--- src/rtl/hasti_to_poci_bridge.sv ---
// hasti_to_poci_bridge: AHB-Lite slave to APB master bridge with a PREADY watchdog.
module hasti_to_poci_bridge #(
    parameter int ADDR_WIDTH     = 32,
    parameter int TIMEOUT_CYCLES = 256
) (
    input  logic                  clk,
    input  logic                  reset,
    input  logic [31:0]           haddr,
    input  logic                  hwrite,
    input  logic [2:0]            hsize,
    input  logic [1:0]            htrans,
    input  logic [31:0]           hwdata,
    input  logic                  hsel,
    input  logic                  hready,
    output logic [31:0]           hrdata,
    output logic                  hreadyout,
    output logic                  hresp,
    output logic [ADDR_WIDTH-1:0] paddr,
    output logic                  pwrite,
    output logic                  psel,
    output logic                  penable,
    output logic [31:0]           pwdata,
    input  logic [31:0]           prdata,
    input  logic                  pready,
    input  logic                  pslverr
);
    localparam int WW = TIMEOUT_CYCLES < 2 ? 1 : $clog2(TIMEOUT_CYCLES + 1);
    typedef enum logic [2:0] {IDLE, LATCH, SETUP, ACCESS, DONE, ERR1, ERR2} state_t;
    state_t state;
    logic [WW-1:0] wdog;
    logic accept, bad_size, timeout, ok;
    assign accept   = hsel && hready && (htrans == 2'b10 || htrans == 2'b11) &&
                      (state == IDLE || state == DONE || state == ERR2);
    assign bad_size = hwrite && hsize != 3'b010;
    assign timeout  = TIMEOUT_CYCLES != 0 && wdog == WW'(TIMEOUT_CYCLES - 1);
    assign ok       = pready && !pslverr;
    always_ff @(posedge clk or posedge reset) begin
        if (reset) begin
            state     <= IDLE;
            psel      <= 1'b0;
            penable   <= 1'b0;
            pwrite    <= 1'b0;
            paddr     <= '0;
            pwdata    <= '0;
            hrdata    <= '0;
            hreadyout <= 1'b1;
            hresp     <= 1'b0;
            wdog      <= '0;
        end else begin
            case (state)
                LATCH: begin
                    if (pwrite) pwdata <= hwdata;
                    wdog  <= '0;
                    psel  <= 1'b1;
                    state <= SETUP;
                end
                SETUP: begin
                    penable <= 1'b1;
                    state   <= ACCESS;
                end
                ACCESS: begin
                    // pready wins over a timeout landing in the same cycle
                    if (pready || timeout) begin
                        psel      <= 1'b0;
                        penable   <= 1'b0;
                        hreadyout <= ok;
                        hresp     <= !ok;
                        state     <= ok ? DONE : ERR1;
                        if (ok && !pwrite) hrdata <= prdata;
                    end else if (!(&wdog)) wdog <= wdog + 1'b1;
                end
                ERR1: begin
                    hreadyout <= 1'b1;
                    state     <= ERR2;
                end
                default: begin
                    hreadyout <= !accept;
                    hresp     <= accept && bad_size;
                    state     <= !accept ? IDLE : bad_size ? ERR1 : LATCH;
                    if (accept) begin
                        paddr  <= haddr[ADDR_WIDTH-1:0];
                        pwrite <= hwrite;
                    end
                end
            endcase
        end
    end
endmodule

--- config.mk ---
export PLATFORM = asap7
export DESIGN_NAME = hasti_to_poci_bridge
export DESIGN_NICKNAME = d
export VERILOG_FILES = /design/src/rtl/hasti_to_poci_bridge.sv
export SDC_FILE = /design/constraint.sdc
export NUM_CORES = 1
export LEC_CHECK = 0
export BUFFER_PORTS_ARGS = -buffer_cell BUFx4_ASAP7_75t_R
export CAP_MARGIN = 20
export CORE_UTILIZATION = 45
export CORNER = TC
export CTS_CLUSTER_SIZE = 14
export DETAILED_ROUTE_END_ITERATION = 12
export GPL_TIMING_DRIVEN = 0
export PLACE_DENSITY = 0.8
export SYNTH_ARGS = -nofsm -noshare
export SYNTH_HDL_FRONTEND = slang
export SYNTH_SLANG_ARGS = --single-unit
--- constraint.sdc ---
# times in ps, capacitances in fF
create_clock -name clk -period 1420 [get_ports clk]
set_clock_uncertainty 15 [all_clocks]
set_input_delay 213 -clock clk [delete_from_list [all_inputs] [get_ports clk]]
set_output_delay 213 -clock clk [all_outputs]
set_load 5 [all_outputs]
# --- Word level (Yosys, flattened, before mapping) ---
# Cells that the tools add are included.
op_classes:
  addsub: 1
  eq_ne: 13
  muxes: 15
  bitwise: 3
  reduce_logical: 30
op_table:
  columns: ["operator", "count"]
  rows:
  - ["two-way mux 9 bit", 2]
  - ["case mux 9 bit (2 select lines)", 1]
  - ["case mux 3 bit (4 select lines)", 1]
  - ["AND reduction 2 bit", 6]
  - ["adder 9 x 1 -> 9 bit, second input constant", 1]
  - ["equality test 3 bit, second input constant", 3]
  - ["equality test 9 x 8 -> 1 bit, second input constant", 1]
  - ["two-way mux 3 bit", 3]
  - ["AND reduction 9 bit", 1]
  - ["logical AND 1 bit", 7]
  - ["equality test 3 x 2 -> 1 bit, second input constant", 2]
  - ["!= test 2 bit, second input constant", 3]
  - ["case mux 1 bit (2 select lines)", 3]
  - ["AND reduction 3 bit", 2]
  - ["equality test 2 bit, second input constant", 2]
  - ["logical NOT 1 bit", 4]
  - ["logical OR 1 bit", 4]
  - ["two-way mux 1 bit", 4]
  - ["nonzero test 2 bit", 2]
  - ["OR reduction 4 bit", 1]
  - ["equality test 3 x 1 -> 1 bit, second input constant", 1]
  - ["logical NOT 3 bit", 1]
  - ["!= test 3 x 2 -> 1 bit, second input constant", 1]
  - ["inverter 1 bit", 3]
  - ["3 further kinds", 3]
word_totals:
  ff_bits: 113
  in_bits: 108
  word_cells: 72

# --- Depth between registers and ports, before layout ---
# Gate-level depths: netlist (run 1).
depth:
  word_depth: 6
  depth_mapped: 8
  depth_no_buf: 5

# --- Worst setup path after synthesis (run 1) ---
# OpenSTA, ideal clock, no wires.
synth_path:
  path_kind: "input to register"
  startpoint: "in pready"
  endpoint: "reg wdog[3]"
  arrival_time_ps: 369.7
  t_required_ps: 1382.1
  setup_slack_ps: 1012.4
  path_stages: 6
  path_buffers: 1
  path_cell_list: "BUFx3 -> INVx1 -> AND4x1 -> NAND2x1 -> OR5x2 -> NAND2x1"
synth_between:
  elab_chain_cells: 3
synth_rtl:
  columns: ["item", "line", "text"]
  rows:
  - ["start, declared", "24", "input logic pready,"]
  - ["logical OR 1 bit", "63", "if (pready || timeout) begin"]
  - ["!= test 2 bit (no line)", null, null]
  - ["AND reduction 3 bit (no line)", null, null]
  - ["end signal, assigned", "70", "end else if (!(&wdog)) wdog <= wdog + 1'b1;"]
  - ["end, declared", "30", "logic [WW-1:0] wdog;"]
# Every way passes these cells.
# A chain may end at the register's enable or synchronous reset.

# --- Worst setup path in the final report (run 1) ---
layout_path:
  startpoint: "reg pwrite"
  endpoint: "out pwrite"
layout_lines:
  columns: ["item", "line", "text"]
  rows:
  - ["start, declared", "19", "output logic pwrite,"]
  - ["start signal, assigned", "82", "pwrite <= hwrite;"]
# No word-level cell between the ends.

==> flow_summary_export.csv, run 1 <==
group,metric,value,unit
routing,vias,5817,
routing,routedWlPerCell,1.82,um
synthesis,synth-seq-cells,113,
cells_and_area,final_util,67.4,%
cts,post_cts_resized,0,
critical_path,crit_required,1192,ps
cts,clk_latency,82,ps
synthesis,syn_area,75.3,um2
placement,port_buffers,206,
critical_path,path_max_fanout,10,
synthesis,ys_seq_area_share,56.9,%
cells_and_area,nets,967,
routing,first_pass_iters,3,
synthesis,synth_cell_types,27,
cells_and_area,multi_input_area,25.3,um2
placement,place_area,105,um2
critical_path,startpoint_type,"register",
cts,cts_buffers,17,
cts,ctsHoldBuffers,0,
cts,clock_sinks,113,
critical_path,critical_path_class,"register to output port",
grt,grt_pass1_wl,2840,um
run,drv_cap,0,
timing,slew_headroom,69.3,%
timing,period_share,34.0,%
routing,wl,1760,um
placement,place_congestion,0.594,
cts,cts_root_buffer,"BUFx4",
cts,cts.clk_slew.worst_paths,13,ps
critical_path,cp_num_buf_inv,3,
timing,rsz0062_at_grt,"false",
cts,cts.path.max_buffers,2,
hold_path,hp-class,"register to register",
placement,hpwl,1380,um
critical_path,cpPeakStageDelay,55,ps
cells_and_area,fin_area,110,um2
critical_path,crit_family,"buffers and inverters",
cells_and_area,mostFrequentLayoutCell,"BUFx4",
die,die_area,223,um2
grt,grt_max_degree,47,
routing,drc_errors,0,
die,dieWidth,14.9,um
die,top_level_ports,209,
synthesis,ys_warn_count,1,
cts,post-cts-setup-buffers,0,
timing,setup_violations,0,
cells_and_area,syn2layout_area_growth,46.6,%
grt,grt_pass1_vias,5688,
critical_path,critical-path-slowest-cell,"DFFASRHQNx1",
routing,vias_per_cell,6.02,
grt,grt_overflow,0,
timing,fmax,2.07,GHz
power,fin_total_pwr,607,uW
timing,worstMarginPinSlew,98.2,ps
cts,htree_num_levels,4,
synthesis,synthCells,520,
cells_and_area,fillCellCount,786,
cells_and_area,drive_gt1_share,47.5,%
routing,antenna_left,0,
critical_path,crit_chain,"INVx1, BUFx2, BUFx4",
cells_and_area,final_cell_mix,"207 x BUFx4, 116 x INVx1, 113 x DFFASRHQNx1, 113 x TIEHIx1, 99 x OA21x2",
grt,track_usage,9.83,%
status,run_status,"completed",
timing,finalMaxSlewViolations,0,
cells_and_area,register_area,42.8,um2
die,num_rows,47,
die,core_area,164,um2
die,start_util,46.0,%
power,p_leak,87.8,nW
synthesis,postSynthAreaPerCell,0.145,um2
critical_path,worstSetupEndpointType,"output port",
power,p_per_area,5500,mW/mm2
die,die_height,14.9,um
cts,cts_tree,"done",
power,ir_worst_vdd,1.41,mV
critical_path,crit_arrival,255,ps
timing,hold_viol_final,0,
timing,timing.hold.ws,42.2,ps
timing,setup_tns,0,ps
timing,final.min_clock_period,483,ps
routing,drtIter0Drc,110,
cells_and_area,n_antenna_cell,0,
-- metal layers --
metal | track usage, % | vias to the layer above | routed length (um) | part of all wire, %
M2 | 21.7 | 3058 | 618 | 35
M7 | 0 | - | 0 | 0
M4 | 4.33 | 117 | 223 | 13
M1 | - | 2189 | - | -
M3 | 18.5 | 453 | 819 | 47
M5 | 4.07 | 0 | 95 | 5.4
M6 | 0 | 0 | 0 | 0
-- final timing paths --
path,start,to,slack (ps),depth (start not counted)
min in group asynchronous,reset,pwdata[16],140,2
max,pwrite,pwrite,937,3
max reg2reg,state[2],hrdata[4],1068,8
min,hreadyout,hreadyout,42,1
max in group asynchronous,reset,hreadyout,1126,3
min reg2reg,hreadyout,hreadyout,42,1
-- logic make-up after synthesis --
family	after synthesis	synth area share [%]
other	1	0.0581
AOI/OAI and AO/OA	157	20.8
and+or+nand+nor	104	12.5
buffers and inverters	144	9.49
DFF	113	56.9
xor gates and xnor gates	1	0.213
-- where the power goes --
part	leakage, nW	internal [mW]	switching (mW)
registers	20.9	0.161	0.0216
clock network	7.95	0.0741	0.0389
logic	59.0	0.150	0.161
total	87.8	0.385	0.221
-- cell type report --
cell class,count,area share [%]
well taps,94,2.48
tie cells,113,4.48
repair buffers,208,19.8
clock buffers,27,4.61
inverters,118,4.72
flip-flops and latches,113,38.8
clock inverters,5,0.370
multi-input cells,262,22.9
plain buffers,26,1.78
-- registers in the layout, indices dropped and copies added, names as in the netlist --
register and count:
hrdata 32, hreadyout 1, hresp 1, paddr 32
penable 1, psel 1, pwdata 32, pwrite 1
state 3, wdog 9
-- stage by stage --
step / worst slack [ps] / instances
CTS: 936 / 966
finish: 937 / 966
detailed placement: 963 / 934
global placement: 638 / 932
floorplan: 761 / 632
global route: 926 / 966
-- synth_stat cells --
| library cell | number | area [um2] |
|---|---|---|
| INVx1 | 117 | 5.12 |
| DFFASRHQNx1 | 113 | 42.8 |
| OA21x2 | 99 | 10.1 |
| AO21x1 | 42 | 3.67 |
| NAND2x1 | 36 | 3.15 |
| OR2x2 | 34 | 2.97 |
| BUFx2 | 21 | 1.53 |
| OAI21x1 | 9 | 1.05 |
| AND2x2 | 7 | 0.612 |
| AND3x1 | 7 | 0.612 |
| OR3x1 | 7 | 0.612 |
| BUFx3 | 5 | 0.437 |
| AO32x1 | 4 | 0.467 |
| NOR2x1 | 3 | 0.262 |
| AND4x1 | 2 | 0.204 |
| AOI21x1 | 2 | 0.233 |
| OR4x1 | 2 | 0.204 |
| AO32x2 | 1 | 0.131 |
| INVx2 | 1 | 0.0583 |
| NOR3x1 | 1 | 0.160 |
| OR2x4 | 1 | 0.117 |
| OR2x6 | 1 | 0.175 |
| OR4x2 | 1 | 0.117 |
| OR5x1 | 1 | 0.117 |
| OR5x2 | 1 | 0.131 |
| TIEHIx1 | 1 | 0.0437 |
| XOR2x2 | 1 | 0.160 |
-- worst reg2reg max path, delay by kind of cell (launching register included) --
| family | cells | stage delay [ps] |
|---|---|---|
| buf+inv | 4 | 126 |
| simple gates | 3 | 86 |
| flops | 1 | 81 |
| compound gates | 1 | 24 |
Power figures use the tool's default switching activity.
==> run 2, diff against run 1 <==
--- a/config.mk
+++ b/config.mk
@@ -5,6 +5,7 @@
 export SDC_FILE = /design/constraint.sdc
 export NUM_CORES = 1
 export LEC_CHECK = 0
+export ABC_AREA = 1
 export BUFFER_PORTS_ARGS = -buffer_cell BUFx4_ASAP7_75t_R
 export CAP_MARGIN = 20
 export CORE_UTILIZATION = 45
@@ -12,7 +13,7 @@
 export CTS_CLUSTER_SIZE = 14
 export DETAILED_ROUTE_END_ITERATION = 12
 export GPL_TIMING_DRIVEN = 0
-export PLACE_DENSITY = 0.8
+export PLACE_DENSITY = 0.79
 export SYNTH_ARGS = -nofsm -noshare
 export SYNTH_HDL_FRONTEND = slang
 export SYNTH_SLANG_ARGS = --single-unit
==> constraint.sdc (replaced) <==
# times in ps, capacitances in fF
create_clock -name clk -period 470 [get_ports clk]
set_clock_uncertainty 15 [all_clocks]
set_input_delay 70.5 -clock clk [delete_from_list [all_inputs] [get_ports clk]]
set_output_delay 70.5 -clock clk [all_outputs]
set_load 5 [all_outputs]
==> flow_summary_export.csv, run 2 <==
group,metric,value,unit
routing,vias_per_cell,5.71,
grt,grt_pass1_vias,5611,
timing,setup_violations,0,
cts,cts.path.max_buffers,2,
grt,grt_busiest_layer,"M2",
synthesis,netlist.area_leader.share,55.8,%
cells_and_area,final_util,69.1,%
placement,port_buffers,207,
cts,cts_tree,"done",
placement,place_congestion,0.564,
critical_path,crit_required,385,ps
placement,numPlacedInstances,950,
critical_path,path_max_fanout,10,
synthesis,ys_warn_count,1,
routing,routedWlPerCell,1.66,um
synthesis,syn_area,76.8,um2
routing,drtIter0Drc,110,
grt,m2_usage,20.4,%
cells_and_area,final_cell_mix,"208 x BUFx4, 113 x INVx1, 113 x DFFASRHQNx1, 113 x TIEHIx1, 74 x BUFx2",
die,num_rows,48,
synthesis,ys.flop_type,"DFFASRHQNx1",
cts,cts_buffers,17,
timing,slew_headroom,70.5,%
critical_path,reg2reg_from,"state[2]",
timing,setup_tns,0,ps
synthesis,synth-seq-cells,113,
routing,drc_errors,0,
cells_and_area,fillCellCount,812,
cells_and_area,mostFrequentLayoutCell,"BUFx4",
die,start_util,45.5,%
critical_path,startpoint_type,"register",
critical_path,r2r_end,"hrdata[4]",
die,die_height,15.1,um
synthesis,synth_common_cells,"114 x INVx1, 113 x DFFASRHQNx1, 69 x AO21x1, 49 x NOR2x1, 48 x NAND2x1",
hold_path,hp-class,"primary input to register",
hold_path,whs_endpoint,"hrdata[3]",
routing,vias,5939,
synthesis,synthCells,533,
die,dieWidth,15.1,um
cts,cts_root_buffer,"BUFx4",
power,p_leak,89.7,nW
power,fin_total_pwr,1.67,mW
die,die_area,227,um2
synthesis,synth_cell_types,25,
routing,first_pass_iters,4,
critical_path,worstSetupEndpointType,"output port",
grt,grt_use_m4,5.79,%
synthesis,synth.most_common_cell,"INVx1",
cells_and_area,nets,1040,
run,drv_cap,0,
grt,track_usage,9.46,%
hold_path,hp-start,"prdata[3]",
critical_path,rr_worst_depth,7,
timing,fmax,2.68,GHz
timing,period_share,79.4,%
cells_and_area,drive_gt1_share,39.5,%
timing,finalMaxSlewViolations,0,
synthesis,ys_seq_area_share,55.8,%
power,p_per_area,14300,mW/mm2
hold_path,worstHoldPathCells,2,
grt,grt_overflow,0,
placement,hpwl,1300,um
routing,wl,1730,um
cts,cts.clk_slew.worst_paths,15,ps
die,core_area,169,um2
power,ir_worst_vdd,4.18,mV
die,top_level_ports,209,
critical_path,crit_arrival,288,ps
cts,clock_sinks,113,
grt,grt_pass1_wl,2750,um
grt,grt_max_degree,47,
cells_and_area,stdcell_count,1041,
cts,htree_num_levels,4,
synthesis,synthTopCellsByArea,"DFFASRHQNx1 56%, AO21x1 7.9%, INVx1 6.5%, NOR2x1 5.6%, NAND2x1 5.5%",
routing,antenna_left,0,
synthesis,yosysTopAreaCell,"DFFASRHQNx1",
timing,hold_viol_final,0,
grt,grt.m3_usage,17.1,%
critical_path,reg2reg_slack,159,ps
critical_path,critical_path_class,"register to output port",
synthesis,synthArstFlopShare,100,%
status,run_status,"completed",
cts,clk_latency,83,ps
timing,worstMarginPinSlew,94.4,ps
synthesis,postSynthAreaPerCell,0.144,um2
cells_and_area,n_antenna_cell,0,
cells_and_area,reg.largest.list,"hrdata x32, paddr x32, pwdata x32",
timing,final.min_clock_period,373,ps
cells_and_area,syn2layout_area_growth,51.8,%
timing,rsz0062_at_grt,"false",
run 2: cell type report:
cell class / instances / area (um2) / area share [%]
plain buffers: 22 / 1.88 / 1.61
clock inverters: 12 / 1.78 / 1.53
clock buffers: 20 / 3.95 / 3.39
multi-input cells: 280 / 26.8 / 23.0
flip-flops and latches: 113 / 42.8 / 36.8
repair buffers: 268 / 26.3 / 22.6
inverters: 117 / 5.23 / 4.49
tie cells: 113 / 4.94 / 4.24
well taps: 96 / 2.80 / 2.40
run 2: timing repair:
item,in CTS,in global routing
hold endpoints to repair,56,25
hold buffers,34,25
resized for setup,0,0
setup buffers,0,0
run 2: kinds of logic after synthesis:
kind of cell	share of synthesized area (%)
xor+xnor	0.418
other cells	0.0570
flops	55.8
compound gates	16.0
simple gates	18.5
buf+inv	9.23
run 2: report_power, final:
part,internal (mW),switching (mW)
logic,0.371,0.454
clock network,0.187,0.137
registers,0.445,0.0772
run 2: critical path, stage by stage (launching register included):
cell         delay [ps]
DFFASRHQNx1          79
INVx1                44
BUFx2                43
BUFx4                37
run 2: routing by layer:
layer / vias to the layer above / wire (um)
M7: - / 0
M6: 0 / 0
M5: 0 / 97
M4: 118 / 230
M3: 401 / 783
M2: 3095 / 620
M1: 2325 / -
run 2: how the worst max path moves through the flow:
stage / slack (ps) / end / from / depth (start not counted)
2_1_floorplan: 168 / hreadyout / reset / 1
3_3_place_gp: 79 / hreadyout / reset / 2
3_5_place_dp: 163 / wdog[2] / state[0] / 7
4_1_cts: 96 / pwrite / pwrite / 3
5_1_grt: 86 / pwrite / pwrite / 3
6_report: 97 / pwrite / pwrite / 3
run 2: stage by stage:
| stage | hold WS, ps | setup WS [ps] | cell area (um2) |
|---|---|---|---|
| 4_1_cts | 0.682 | 95.7 | 115 |
| 3_5_place_dp | 50.5 | 163 | 107 |
| 2_1_floorplan | 48.8 | 168 | 81.7 |
| 5_1_grt | 0.0239 | 86.3 | 117 |
| 3_3_place_gp | 50.5 | 79.1 | 106 |
| 6_report | 4.95 | 96.8 | 117 |
==> run 3, diff against run 2 <==
==> constraint.sdc (replaced) <==
# times in ps, capacitances in fF
create_clock -name clk -period 380 [get_ports clk]
set_clock_uncertainty 15 [all_clocks]
set_input_delay 57 -clock clk [delete_from_list [all_inputs] [get_ports clk]]
set_output_delay 57 -clock clk [all_outputs]
set_load 5 [all_outputs]
==> flow_summary_export.csv, run 3 (synthesized netlist as in run 2, its figures left out) <==
group,metric,value,unit
status,run_status,"completed",
cts,cts_root_buffer,"BUFx4",
cells_and_area,n_antenna_cell,0,
timing,hold_viol_final,0,
critical_path,rr_worst_depth,7,
routing,first_pass_iters,4,
cells_and_area,final_cell_mix,"208 x BUFx4, 117 x BUFx2, 113 x INVx1, 113 x DFFASRHQNx1, 113 x TIEHIx1",
power,fin_total_pwr,2.08,mW
routing,vias,6179,
cells_and_area,final_util,71.0,%
grt,grt_overflow,0,
routing,wl,1780,um
cells_and_area,fillCellCount,773,
hold_path,hp-class,"primary input to register",
critical_path,crit_arrival,288,ps
routing,drtIter0Drc,89,
cts,cts.path.max_buffers,2,
die,die_height,15.1,um
routing,routedWlPerCell,1.64,um
timing,timing.hold.ws,3.85,ps
routing,drc_errors,0,
timing,setup_tns,0,ps
routing,vias_per_cell,5.70,
placement,place_congestion,0.564,
timing,rsz0062_at_grt,"false",
critical_path,worstSetupEndpointType,"output port",
routing,wl_m4,247,um
cts,ctsHoldBuffers,93,
placement,port_buffers,207,
power,ir_worst_vdd,5.18,mV
timing,finalMaxSlewViolations,0,
routing,antenna_left,0,
die,dieWidth,15.1,um
cells_and_area,mostFrequentLayoutCell,"BUFx4",
timing,setup_violations,0,
routing,wl_m3,831,um
grt,track_usage,9.76,%
hold_path,worstHoldPathCells,3,
timing,fmax,2.78,GHz
cells_and_area,reg.largest.list,"hrdata x32, paddr x32, pwdata x32",
critical_path,reg2reg_slack,68,ps
cells_and_area,syn2layout_area_growth,55.9,%
critical_path,critical_path_class,"register to output port",
critical_path,crit_required,308,ps
power,p_leak,92.7,nW
routing,routed.top_layer,"M5",
die,start_util,45.5,%
run,drv_cap,0,
timing,worstMarginPinSlew,93.2,ps
power,p_per_area,17400,mW/mm2
grt,grt_pass1_wl,2860,um
cts,htree_num_levels,4,
critical_path,path_max_fanout,10,
cells_and_area,nets,1083,
grt,grt_pass1_vias,5956,
cts,clk_latency,83,ps
placement,numPlacedInstances,950,
cells_and_area,drive_gt1_share,42.1,%
cts,cts_buffers,17,
die,top_level_ports,209,
die,die_area,227,um2
timing,final.min_clock_period,360,ps
cts,post_cts_resized,0,
routing,wl_m2,614,um
timing,period_share,94.7,%
die,num_rows,48,
placement,hpwl,1300,um
cts,clock_sinks,113,
cts,cts_tree,"done",
cts,post-cts-setup-buffers,0,
cells_and_area,stdcell_count,1084,
timing,slew_headroom,70.9,%
cts,cts.clk_slew.worst_paths,15,ps
critical_path,startpoint_type,"register",
grt,grt_max_degree,47,
die,core_area,169,um2
run 3: path summary, 6_finish.rpt:
path | from | endpoint
worst max register to register | state[2] | hrdata[2]
min in group asynchronous | reset | hrdata[18]
worst max-delay path | pwrite | pwrite
max in group asynchronous | reset | hreadyout
worst min register to register | hresp | hresp
worst min-delay path | haddr[28] | paddr[28]
run 3: where the power goes:
| part | switching, mW | internal [mW] | leakage (nW) |
|---|---|---|---|
| clock | 0.170 | 0.231 | 7.28 |
| sequential | 0.0961 | 0.550 | 19.9 |
| combinational | 0.566 | 0.464 | 65.5 |
run 3: area by class of cell:
cell class / instances / area [um2] / area share, %
clock inverters: 12 / 1.78 / 1.49
clock buffers: 20 / 3.95 / 3.30
plain buffers: 22 / 1.88 / 1.57
inverters: 117 / 5.23 / 4.37
flip-flops and latches: 113 / 42.8 / 35.8
multi-input cells: 280 / 26.8 / 22.4
repair buffers: 311 / 29.4 / 24.6
well taps: 96 / 2.80 / 2.34
tie cells: 113 / 4.94 / 4.13
run 3: worst max-delay path: stages, from the launching register on:
cell         delay (ps)
DFFASRHQNx1          79
INVx1                44
BUFx2                43
BUFx4                37
run 3: layer usage:
metal	vias up	global-route usage, %
M3	432	18.8
M5	0	3.19
M4	119	5.88
M6	0	0
M2	3217	20.4
M7	-	0
M1	2411	-
run 3: through the flow:
step           area, um2  setup slack [ps]
6_report             120              20.2
5_1_grt              120              9.83
4_1_cts              119              19.2
3_5_place_dp         107              73.3
3_3_place_gp         106              2.58
2_1_floorplan       81.7              91.9
